`src/rtl/iter_cnt_pkg.sv`:
```
// iter_cnt_pkg: shared state encoding and default terminal for iter_step_counter.
package iter_cnt_pkg;
  typedef enum logic [1:0] {S_IDLE, S_RUN, S_DONE} state_e;
  function automatic int term_max(input int w);
    return (1 << w) - 1;
  endfunction
endpackage

```
`src/rtl/iter_step_counter.sv`:
```
// iter_step_counter: start/busy/done step sequencer counting term+1 en-qualified steps.
// Optional abort input enabled by defining ITER_CNT_ABORT_EN.
module iter_step_counter
  import iter_cnt_pkg::*;
#(
  parameter int WIDTH    = 3,
  parameter int TERM_RST = term_max(WIDTH)
) (
  input  logic             clk,
  input  logic             rst,
  input  logic             start,
  input  logic [WIDTH-1:0] term_in,
  input  logic             en,
`ifdef ITER_CNT_ABORT_EN
  input  logic             abort,
`endif
  output logic [WIDTH-1:0] count,
  output logic             first,
  output logic             last,
  output logic             busy,
  output logic             done
);
  state_e           state_q, state_d;
  logic [WIDTH-1:0] count_q, count_d, term_q, term_d;
  logic             accept, abort_hit;
  assign accept = start && state_q != S_RUN;
`ifdef ITER_CNT_ABORT_EN
  assign abort_hit = abort && state_q == S_RUN;
`else
  assign abort_hit = 1'b0;
`endif
  always_comb begin
    state_d = state_q;
    count_d = count_q;
    term_d  = term_q;
    if (accept) begin
      term_d  = term_in;
      count_d = '0;
      state_d = S_RUN;
    end else if (state_q == S_DONE) begin
      state_d = S_IDLE;
    end else if (abort_hit) begin
      state_d = S_IDLE;
      count_d = '0;
    end else if (state_q == S_RUN && en) begin
      state_d = count_q == term_q ? S_DONE : S_RUN;
      count_d = count_q == term_q ? count_q : count_q + 1'b1;
    end
  end
  always_ff @(posedge clk) begin
    if (rst) begin
      state_q <= S_IDLE;
      count_q <= '0;
      term_q  <= WIDTH'(TERM_RST);
    end else begin
      state_q <= state_d;
      count_q <= count_d;
      term_q  <= term_d;
    end
  end
  assign count = count_q;
  assign busy  = state_q == S_RUN;
  assign done  = state_q == S_DONE;
  assign first = busy && count_q == '0;
  assign last  = busy && count_q == term_q;
endmodule

```
`config.mk`:
```
export PLATFORM = asap7
export DESIGN_NAME = iter_step_counter
export DESIGN_NICKNAME = d
export VERILOG_FILES = /design/src/rtl/iter_cnt_pkg.sv /design/src/rtl/iter_step_counter.sv
export SDC_FILE = /design/constraint.sdc
export NUM_CORES = 1
export LEC_CHECK = 0
export ABC_AREA = 1
export ABC_CLOCK_PERIOD_IN_PS = 210
export BUFFER_PORTS_ARGS = -buffer_cell BUFx2_ASAP7_75t_R
export CAP_MARGIN = 30
export CORE_AREA = 1 1 5.7 5.9
export CORNER = TC
export DETAILED_ROUTE_END_ITERATION = 12
export DIE_AREA = 0 0 6.7 6.9
export PLACE_DENSITY = 0.58
export SLEW_MARGIN = 20
export SYNTH_ARGS = -nofsm -noshare
export SYNTH_HDL_FRONTEND = slang
export SYNTH_SLANG_ARGS = --single-unit
```
`constraint.sdc`:
```
# times in ps, capacitances in fF
create_clock -name clk -period 210 [get_ports clk]
set_input_delay 10.5 -clock clk [delete_from_list [all_inputs] [get_ports clk]]
set_output_delay 10.5 -clock clk [all_outputs]
set_load 1 [all_outputs]
```
# Word level (Yosys, flattened, before mapping)
# Index checks and enable logic that the tools add are counted.
totals:
  reg_bits: 8
  input_bits: 7
  output_inout_bits: 7
  word_cells: 24
classes:
  n_addsub: 1
  n_eq_ne: 4
  muxes: 4
  n_bitwise: 2
  reduce_logical: 9
op_table:
  columns: ["cell", "count"]
  rows:
  - ["1-bit logical AND", 4]
  - ["2-bit two-way mux", 2]
  - ["3-bit by 1-bit adder with 3-bit output, second input constant", 1]
  - ["3-bit == test", 1]
  - ["3-bit logical NOT", 1]
  - ["3-bit AND reduction", 1]
  - ["3-bit nonzero test", 1]
  - ["3-bit OR reduction", 1]
  - ["2-bit by 1-bit == test with 1-bit output, second input constant", 1]
  - ["2-bit == test, second input constant", 1]
  - ["1-bit two-way mux", 2]
  - ["2-bit by 1-bit != test with 1-bit output, second input constant", 1]
  - ["1-bit inverter", 2]
  - ["2-bit OR reduction", 1]

# Longest topological paths before layout
# Gate-level depths: netlist of the first run.
logic_depth:
  ltp_word: 5
  ltp_mapped: 6

# Worst setup path before layout of the first run
# Ideal clock, no wire load.
synth_path:
  path_kind: "reg2reg"
  from: "register count_q[0] (netlist: count[0])"
  to: "register state_q[0]"
  setup_time_ps: 17.1
  arrival_time_ps: 177.5
  required_ps: 192.9
  path_slack_ps: 15.3
  path_stages_with_launch: 5
  n_path_buf: 0
  cell_sequence: "DFFHQNx1 XOR2x2 NOR3x1 NAND2x1 AND2x2"
synth_via:
  elab_chain_cells: 5
synth_rtl:
  columns: ["item", "line_no", "source"]
  rows:
  - ["from (decl)", "iter_step_counter.sv:24", "logic [WIDTH-1:0] count_q, count_d, term_q, term_d;"]
  - ["from (signal assigned)", "iter_step_counter.sv:57", "count_q <= count_d;"]
  - ["3-bit == test", "iter_step_counter.sv:46", "state_d = count_q == term_q ? S_DONE : S_RUN;"]
  - ["2-bit two-way mux", "iter_step_counter.sv:46", null]
  - ["2-bit two-way mux", "iter_step_counter.sv:45", "end else if (state_q == S_RUN && en) begin"]
  - ["1-bit two-way mux", "iter_step_counter.sv:40", "end else if (state_q == S_DONE) begin"]
  - ["1-bit two-way mux", "iter_step_counter.sv:36", "if (accept) begin"]
  - ["to (signal assigned)", "iter_step_counter.sv:56", "state_q <= state_d;"]
  - ["to (decl)", "iter_step_counter.sv:23", "state_e state_q, state_d;"]
# No other way between the ends. The select of a mux whose other input is x is not followed.
# A chain may end at the register's enable or synchronous reset.

# Final worst setup path of the first run
layout_path:
  from: "register count_q[0] (netlist: count[0])"
  to: "output last"
layout_via:
  elab_chain_cells: 2
layout_rtl:
  columns: ["item", "line_no", "source"]
  rows:
  - ["3-bit == test", "iter_step_counter.sv:65", "assign last = busy && count_q == term_q;"]
  - ["1-bit logical AND", "iter_step_counter.sv:65", null]
  - ["to (decl)", "iter_step_counter.sv:19", "output logic last,"]
# No other way between the ends.

==> results of run 1 <==
-- cell usage after synthesis, types with 2 or more instances --
cell type,count
INVx1,10
DFFHQNx1,8
AND2x2,5
AOI21x1,5
NAND2x1,5
NOR2x1,4
OAI21x1,4
XOR2x2,4
OA211x2,3
OR3x1,3
AND3x1,2
-- power breakdown --
part	internal (mW)	switching, mW	leakage [nW]
logic	0.0129	0.0113	6.88
clock network	0.0146	0.0145	0.205
registers	0.0477	0.00191	1.77
-- cells by family after synthesis --
logic type | share of synthesized area (%)
AOI/OAI and AO/OA | 21.6
xor gates and xnor gates | 8.73
and+or+nand+nor | 28.8
buffers and inverters | 9.13
DFF | 31.7
-- timing repair --
item / CTS / global route
endpoints found under the setup margin: 0 / 1
setup buffers: 0 / 2
resized for setup: 0 / 0
endpoints found under the hold margin: 0 / 0
-- state kept, by name, summed over array words and instances, names as in the netlist --
register and count:
count 3, term_q 3, state_q 2
-- final timing paths --
kind	start	endpoint	slack, ps
max	count[0]$_SDFFE_PP0P_	last	8
min	rst	term_q[0]$_SDFFE_PP1P_	7
max reg2reg	term_q[1]$_SDFFE_PP1P_	count[0]$_SDFFE_PP0P_	17
min reg2reg	state_q[1]$_SDFFE_PP0P_	state_q[1]$_SDFFE_PP0P_	79
-- layout by cell type, fill, tap and decap left out --
cell,Yosys,final
AND2x2,5,5
AND3x1,2,2
AO21x1,1,1
AOI21x1,5,5
BUFx2,0,16
BUFx3,0,8
DFFHQNx1,8,8
INVx1,10,10
INVx4,1,1
NAND2x1,5,5
NAND2x2,1,1
NOR2x1,4,4
NOR2x2,1,1
NOR3x1,1,1
OA211x2,3,3
OA21x2,1,1
OAI21x1,4,4
OR3x1,3,3
XOR2x2,4,4
-- layer usage --
layer | global-route usage, % | vias to the layer above | part of all wire [%]
M1 | - | 237 | -
M3 | 6.43 | 27 | 43
M5 | 2.34 | 0 | 7.6
M7 | 0 | - | 0
M6 | 0 | 0 | 0
M2 | 8.54 | 271 | 41
M4 | 2.74 | 11 | 6.8
-- critical path: stages (launching register included) --
cell and delay, ps:
DFFHQNx1 58, XOR2x2 36, NOR2x1 15, AND3x1 26
BUFx2 19
-- cell type report --
cell class | instances | area share (%)
clock buffer | 3 | 2.17
inverter | 11 | 5.22
multi-input combinational | 40 | 43.2
sequential | 8 | 23.2
tap | 34 | 9.86
timing repair buffer | 21 | 16.4
==> out/results.txt, run 1 <==
Status = finished clean
Synthesized cell area = 7.35 µm²
Die Span Y = 6.90 µm
Post-Place Setup Slack = 17.6 ps
Pre-antenna DRT Iters = 2
Core Box Area = 21.3 µm²
Drt total wl = 132 µm
# DRC = 0
Max_slew headroom = 85.7%
Footprint of the multi-input gates = 4.34 µm²
Number of fill cells = 116
WHS Path Cells = 2
Worst-skew pair later-pin latency = 37 ps
# setup viols final = 0
Count of final hold-check violations = 0
Area leader, netlist = DFFHQNx1
Die area = 46.2 µm²
Htree depth = 1
Setup TNS Final = 0 ps
Yosys Warn Count = 1
Count of input and output buffers = 13
Synth cell types = 18
Cell count after synthesis = 60
Global placer's final weighted congestion = 0.465
Synth Register Bits = 8
TritonCTS clock tree = built
Diodes inserted = 0
Layout Utilization = 47.2%
Largest net degree at the start of global routing = 7
# IOs = 14
Tightest Hold Check Type = in2reg
Fin crit share = 96.0%
Clk root buf = BUFx2
Die width = 6.70 µm
Clock sink count = 8
Fmax = 4960 MHz
Async S/R FF share, synth = 0%
Cell Area, Placed = 9.67 µm²
Gr usage total = 4.00%
Slew @ Worst Pin = 45.7 ps
Total CTS buffers = 3
Reg2Reg Depth = 6
M4 wire len = 9 µm
Vias after detailed routing = 546
Seq. cell area = 2.33 µm²
CTS Hold Buffers Added = 0
Final nets = 92
CTS Buffer Depth = 2
Synth top area cells = DFFHQNx1, XOR2x2, AOI21x1
Congestion Overflow GR = 0
Syn nets = 67
Design Area, Final = 10.1 µm²
Worst Path Class, Setup = reg2out
Post-layout minimum cycle time = 202 ps
Synthesis-to-finish area growth = 36.9%
Share of cells above drive strength 1 = 48.2%
Pwr Density = 10200 nW/µm²
Hold Slack = 6.61 ps
Crit path DAT = 191 ps
Via count of the first global-routing pass = 558
Clock transition at path regs = 15 ps
Global-route wire length before repair = 230 µm
Dpl cells = 112
Register area share after synthesis = 31.7%
Req. time, crit path = 200 ps
Tot Pwr = 0.103 mW
Slew Viols, Final = 0
CP startpoint kind = flip-flop
RSZ-0062 raised after global routing = false
Static Leak = 8.85 nW
Post-DP HPWL = 113 µm
Starting Density = 34.5%
Routed Antenna Nets = 0
DRT iter0 DRCs = 9
WL M2 = 54 µm
Drt wl/cell = 1.13 µm
Top-area cell type share of the netlist area = 31.7%
Post-route non-filler standard cell count = 117
Max-cap viol count = 0
Vias per inst = 4.67
Fin worst setup slack = 8.30 ps
M3 Routed Length = 57 µm
Clk_skew = 1.91 ps
Row count = 17
CP endpoint kind = output port
CP Max Fanout = 2
Ys flop type = DFFHQNx1
Mean Syn Cell Area = 0.122 µm²
Peak supply drop = 3.38 mV
No activity file was read; power rests on OpenSTA's default activity.
==> run 2: changes to the inputs <==
CORE_AREA = 1 1 5.1 5.3   (was 1 1 5.7 5.9)
DIE_AREA = 0 0 6.1 6.3   (was 0 0 6.7 6.9)
PLACE_DENSITY = 0.72   (was 0.58)
==> out/results.txt, run 2 (synthesis gave the netlist of run 1 again) <==
Status = finished clean
Gr usage total = 4.79% (+0.79 points)
Bufs and invs on worst path = 2 (+1)
Fmax = 4960 MHz (about the same)
Levels on crit path = 4 (unchanged)
Number of fill cells = 101 (-13%)
Setup TNS Final = 0 ps (unchanged)
WHS Path Cells = 2 (unchanged)
Count of input and output buffers = 13 (unchanged)
RSZ-0062 raised after global routing = false
Internal power = 0.0768 mW (+2.0%)
Final nets = 94 (+2.2%)
Congestion Overflow GR = 0 (unchanged)
Post-route non-filler standard cell count = 115 (-1.7%)
Pwr Density = 10500 nW/µm² (+2.4%)
Count of final hold-check violations = 0 (unchanged)
Fin worst setup slack = 8.29 ps (-0.0113 ps)
Most common cell after layout, fill and taps aside = BUFx2
Crit-path cells = BUFx3 > AND2x2 > AND3x1 > BUFx2
Die width = 6.10 µm (-9.0%)
Tightest Hold Check Type = in2reg
Starting Density = 44.8% (+10 points)
CP Max Fanout = 4 (+2)
CTS Hold Buffers Added = 0 (unchanged)
Fin crit share = 96.1% (about the same)
CTS Buffer Depth = 2 (unchanged)
Dpl cells = 108 (-3.6%)
DRT iter0 DRCs = 3 (-6)
# IOs = 14 (unchanged)
CP startpoint kind = flip-flop
Vias per inst = 4.86 (+4.2%)
Row count = 15 (-2)
Share of cells above drive strength 1 = 50.6% (+2.4 points)
Crit path max-delay family = flip-flops
Pre-antenna DRT Iters = 2 (unchanged)
Routed Antenna Nets = 0 (unchanged)
Vias after detailed routing = 559 (+2.4%)
Footprint of the multi-input gates = 4.34 µm² (unchanged)
Post-layout minimum cycle time = 202 ps (+0.0113 ps)
# DRC = 0 (unchanged)
Max_slew headroom = 85.8% (about the same)
CP endpoint kind = output port
Drt total wl = 130 µm (-1.5%)
Diodes inserted = 0 (unchanged)
Combinational share of power = 24.7% (+1.2 points)
Crit path DAT = 191 ps (about the same)
Total CTS buffers = 3 (unchanged)
Peak supply drop = 2.12 mV (-37%)
Switching Fraction = 27.8% (+0.79 points)
Worst Path Class, Setup = reg2out
# setup viols final = 0 (unchanged)
TritonCTS clock tree = built
Drt wl/cell = 1.13 µm (+0.20%)
Core Box Area = 16.4 µm² (-23%)
Post-Place Setup Slack = 19.3 ps (+1.66 ps)
Slew @ Worst Pin = 45.5 ps (-0.157 ps)
Register share of total power = 46.5% (-1.7 points)
Max-cap viol count = 0 (unchanged)
Die Span Y = 6.30 µm (-8.7%)
Most frequent cells in the layout = BUFx2, BUFx3, INVx1, DFFHQNx1
Die area = 38.4 µm² (-17%)
Post-DP HPWL = 105 µm (-6.6%)
Synthesis-to-finish area growth = 37.9%
Clock share of power = 28.8% (+0.5 points)
Slew Viols, Final = 0 (unchanged)
Largest net degree at the start of global routing = 7 (unchanged)
Reg2Reg Depth = 6 (unchanged)
Clock sink count = 8 (unchanged)
Via count of the first global-routing pass = 551 (-1.3%)
Req. time, crit path = 200 ps (about the same)
Seq. cell area = 2.33 µm² (unchanged)
Worst-skew pair later-pin latency = 38 ps (about the same)
Clock transition at path regs = 16 ps (about the same)
Global-route wire length before repair = 221 µm (-3.9%)
Critical path's largest stage delay = 59 ps (+2 ps)
Clk root buf = BUFx2
Worst path slowest cell = DFFHQNx1
Clk_skew = 1.94 ps (+0.0274 ps)
Static Leak = 9.13 nW (+3.2%)
Htree depth = 1 (unchanged)
NetSw = 0.0295 mW (+6.2%)
Global placer's final weighted congestion = 0.481 (+3.4%)
## run 2: layer usage
layer,track usage (%),vias to the layer above,wire length (µm)
M6,0,0,0
M5,2.94,0,8
M7,0,-,0
M1,-,241,-
M2,10.2,278,52
M4,2.87,13,12
M3,7.89,27,56
## run 2: layout make-up
| cell class | instances | area share (%) |
|---|---|---|
| tap | 30 | 8.63 |
| clock buffer | 3 | 2.16 |
| multi-input combinational | 40 | 42.9 |
| timing repair buffer | 23 | 18.0 |
| sequential | 8 | 23.0 |
| inverter | 11 | 5.32 |
## run 2: per-stage QoR
step / hold WS, ps / utilization (%) / cell area (µm²) / power (mW)
global route: 5.45 / 61.8 / 10.1 / 0.109
finish: 5.86 / 61.8 / 10.1 / 0.106
CTS: 5.50 / 59.6 / 9.77 / 0.104
floorplan: 25.0 / - / 7.35 / 0.0686
global placement: 46.2 / 58.2 / 9.55 / 0.0743
detailed placement: 46.7 / 58.2 / 9.55 / 0.0743
## run 2: timing repair
action / in CTS / in global routing
endpoints found under the setup margin: 0 / 1
setup buffers: 0 / 4
resized for setup: 0 / 1
## run 2: power groups by stage
stage / clock network, mW / logic (mW) / registers (mW)
after detailed placement: 0 / 0.0234 / 0.0509
final: 0.0306 / 0.0263 / 0.0494
after floorplan: 0 / 0.0181 / 0.0505
after global routing: 0.0323 / 0.0275 / 0.0496
after global placement: 0 / 0.0234 / 0.0509
after CTS: 0.0308 / 0.0235 / 0.0495
## run 2: worst paths after layout
path,from,endpoint,slack (ps)
worst max register to register,count[0]$_SDFFE_PP0P_,count[0]$_SDFFE_PP0P_,14
worst min-delay path,rst,term_q[2]$_SDFFE_PP1P_,6
worst max-delay path,count[0]$_SDFFE_PP0P_,first,8
worst min register to register,state_q[1]$_SDFFE_PP0P_,state_q[1]$_SDFFE_PP0P_,79
==> run 3: changes to the inputs <==
ABC_AREA = default   (was 1)
PLACE_DENSITY = 0.65   (was 0.72)
==> out/results.txt, run 3 <==
Crit path max-delay family = flip-flops
Final nets = 82 (-13%)
Diodes inserted = 0 (unchanged)
Global Route M3 Usage = 7.97% (+0.081 points)
Vias after detailed routing = 493 (-12%)
Clock sink count = 8 (unchanged)
Max-cap viol count = 0 (unchanged)
CP Max Fanout = 2 (-2)
Status = finished clean
Max_slew headroom = 85.2% (-0.60 points)
Synth Register Bits = 8 (unchanged)
Clk root buf = BUFx2
Number of fill cells = 88 (-13%)
Die area = 38.4 µm² (unchanged)
DRT iter0 DRCs = 2 (-1)
Post-DP HPWL = 96 µm (-8.9%)
Drt wl/cell = 1.13 µm (-0.37%)
Count leader, synth = DFFHQNx1
Yosys Warn Count = 1 (unchanged)
CTS Buffer Depth = 2 (unchanged)
CP startpoint kind = flip-flop
Most common cell after layout, fill and taps aside = BUFx2
Synthesized cell area = 6.27 µm² (-15%)
Largest net degree at the start of global routing = 7 (unchanged)
Worst Path Class, Setup = reg2out
Mean Syn Cell Area = 0.128 µm² (+4.5%)
Starting Density = 38.2% (-6.6 points)
Congestion Overflow GR = 0 (unchanged)
Tightest Hold Check Type = in2reg
Crit-path cells = XOR2x2 > NOR3x2 > AND2x2 > BUFx3
Worst-skew pair later-pin latency = 38 ps (about the same)
Req. time, crit path = 200 ps (about the same)
Synth top cells by count = DFFHQNx1, INVx1, AO21x1, NAND2x1, AND2x2
Pwr Density = 10500 nW/µm² (+0.31%)
# DRC = 0 (unchanged)
Bufs and invs on worst path = 1 (-1)
Synth cell types = 18 (unchanged)
Slew Viols, Final = 0 (unchanged)
M2 Use GR = 8.62% (-1.6 points)
Syn nets = 56 (-16%)
Die width = 6.10 µm (unchanged)
Global placer's final weighted congestion = 0.461 (-4.1%)
Synthesis-to-finish area growth = 45.8%
# setup viols final = 0 (unchanged)
Top-area cell type share of the netlist area = 37.2% (+5.5 points)
Hold Slack = 7.02 ps (+1.16 ps)
Tot Pwr = 0.0962 mW (-9.5%)
Peak supply drop = 2.61 mV (+23%)
GRT Max-Usage Layer = M2
Async S/R FF share, synth = 0% (unchanged)
Post-route non-filler standard cell count = 103 (-10%)
M4 wire len = 12 µm (unchanged)
Area leader, netlist = DFFHQNx1
Core Box Area = 16.4 µm² (unchanged)
Critical path's largest stage delay = 58 ps (-2 ps)
Worst path slowest cell = DFFHQNx1
Fin crit share = 99.3% (+3.2 points)
Slew @ Worst Pin = 47.4 ps (+1.91 ps)
Cell count after synthesis = 49 (-18%)
Pre-antenna DRT Iters = 2 (unchanged)
Die Span Y = 6.30 µm (unchanged)
Htree depth = 1 (unchanged)
Routed Antenna Nets = 0 (unchanged)
Via count of the first global-routing pass = 508 (-7.8%)
Setup TNS Final = 0 ps (unchanged)
Drt total wl = 116 µm (-11%)
Clk_skew = 1.86 ps (-0.0724 ps)
M3 Routed Length = 54 µm (-3.6%)
M4 Usage GRT = 2.75% (-0.11 points)
Dpl cells = 97 (-10%)
Fmax = 4800 MHz (-3.2%)
Total CTS buffers = 3 (unchanged)
Global-route wire length before repair = 209 µm (-5.4%)
Post-layout minimum cycle time = 208 ps (+6.76 ps)
Row count = 15 (unchanged)
Share of cells above drive strength 1 = 53.4% (+2.8 points)
RSZ-0062 raised after global routing = true
Register area share after synthesis = 37.2% (+5.5 points)
Most frequent cells in the layout = BUFx2, DFFHQNx1, BUFx3, INVx1
Count of final hold-check violations = 0 (unchanged)
# IOs = 14 (unchanged)
TritonCTS clock tree = built
Static Leak = 8.30 nW (-9.2%)
Gr usage total = 4.48% (-0.31 points)
CP endpoint kind = output port
Ys flop type = DFFHQNx1
Crit path DAT = 198 ps (+7 ps)
Count of input and output buffers = 13 (unchanged)
Synth top area cells = DFFHQNx1, XOR2x2, AO21x1
WL M2 = 44 µm (-15%)
Vias per inst = 4.79 (-1.5%)
Clock transition at path regs = 16 ps (about the same)
[run 3: cell types whose count changed after synthesis, sizes merged, moves of 2 or more]
| cell | change |
|---|---|
| AO21 | +4 |
| AOI211 | +2 |
| OR2 | +3 |
| AOI21 | -5 |
| INV | -4 |
| NOR2 | -5 |
| OR3 | -2 |
| OR4 | +2 |
| OAI21 | -3 |
[run 3: report_power, final]
part           switching [mW]  internal [mW]
clock                  0.0150         0.0146
combinational         0.00823        0.00984
sequential            0.00125         0.0472
total                  0.0245         0.0716
[run 3: layer usage]
layer	share of wire, %	vias up
M2	38	242
M4	10	9
M7	0	-
M6	0	0
M1	-	215
M5	4.3	0
M3	47	27
[run 3: path summary, 6_finish.rpt]
path	startpoint	end	slack (ps)	cells after the start
max	term_q[2]$_SDFFE_PP1P_	last	2	4
min reg2reg	state_q[1]$_SDFFE_PP0P_	state_q[1]$_SDFFE_PP0P_	69	1
min	start	state_q[0]$_SDFFE_PP0P_	7	2
max reg2reg	count[0]$_SDFFE_PP0P_	count[2]$_SDFFE_PP0P_	7	5
[run 3: timing repair]
item	CTS	global route
resized for setup	1	1
hold buffers	1	0
setup buffers	2	0
pin swaps	2	2
setup endpoints to repair	1	1
hold endpoints to repair	3	0
[run 3: worst register-to-register path, delay by kind of cell, from the launching register on]
family | cells | stage delay [ps]
xor+xnor | 1 | 46
simple gates | 3 | 70
flops | 1 | 60
buf+inv | 1 | 24
[run 3: metrics by stage]
stage	area, µm²	utilization [%]	setup WS, ps
6_report	9.14	55.7	1.53
5_1_grt	9.14	55.7	-6.22
4_1_cts	9.13	55.6	0.674
3_5_place_dp	8.53	52.0	12.4
3_3_place_gp	8.53	52.0	12.5
2_1_floorplan	6.27	-	15.9
[run 3: logic make-up (layout without fill, tap and decap cells)]
family          count (synthesis)  in the layout  synth area share [%]
flops                           8              8                  37.2
simple gates                   20             20                  30.5
compound gates                 11             11                  19.8
xor+xnor                        3              3                  7.67
buf+inv                         7             31                  4.88
[run 3: area by class of cell]
| class | instances | area [µm²] | area share [%] |
|---|---|---|---|
| tap | 30 | 0.875 | 9.57 |
| sequential | 8 | 2.33 | 25.5 |
| timing repair buffer | 21 | 1.65 | 18.0 |
| multi-input combinational | 34 | 3.76 | 41.1 |
| inverter | 7 | 0.306 | 3.35 |
| clock buffer | 3 | 0.219 | 2.39 |
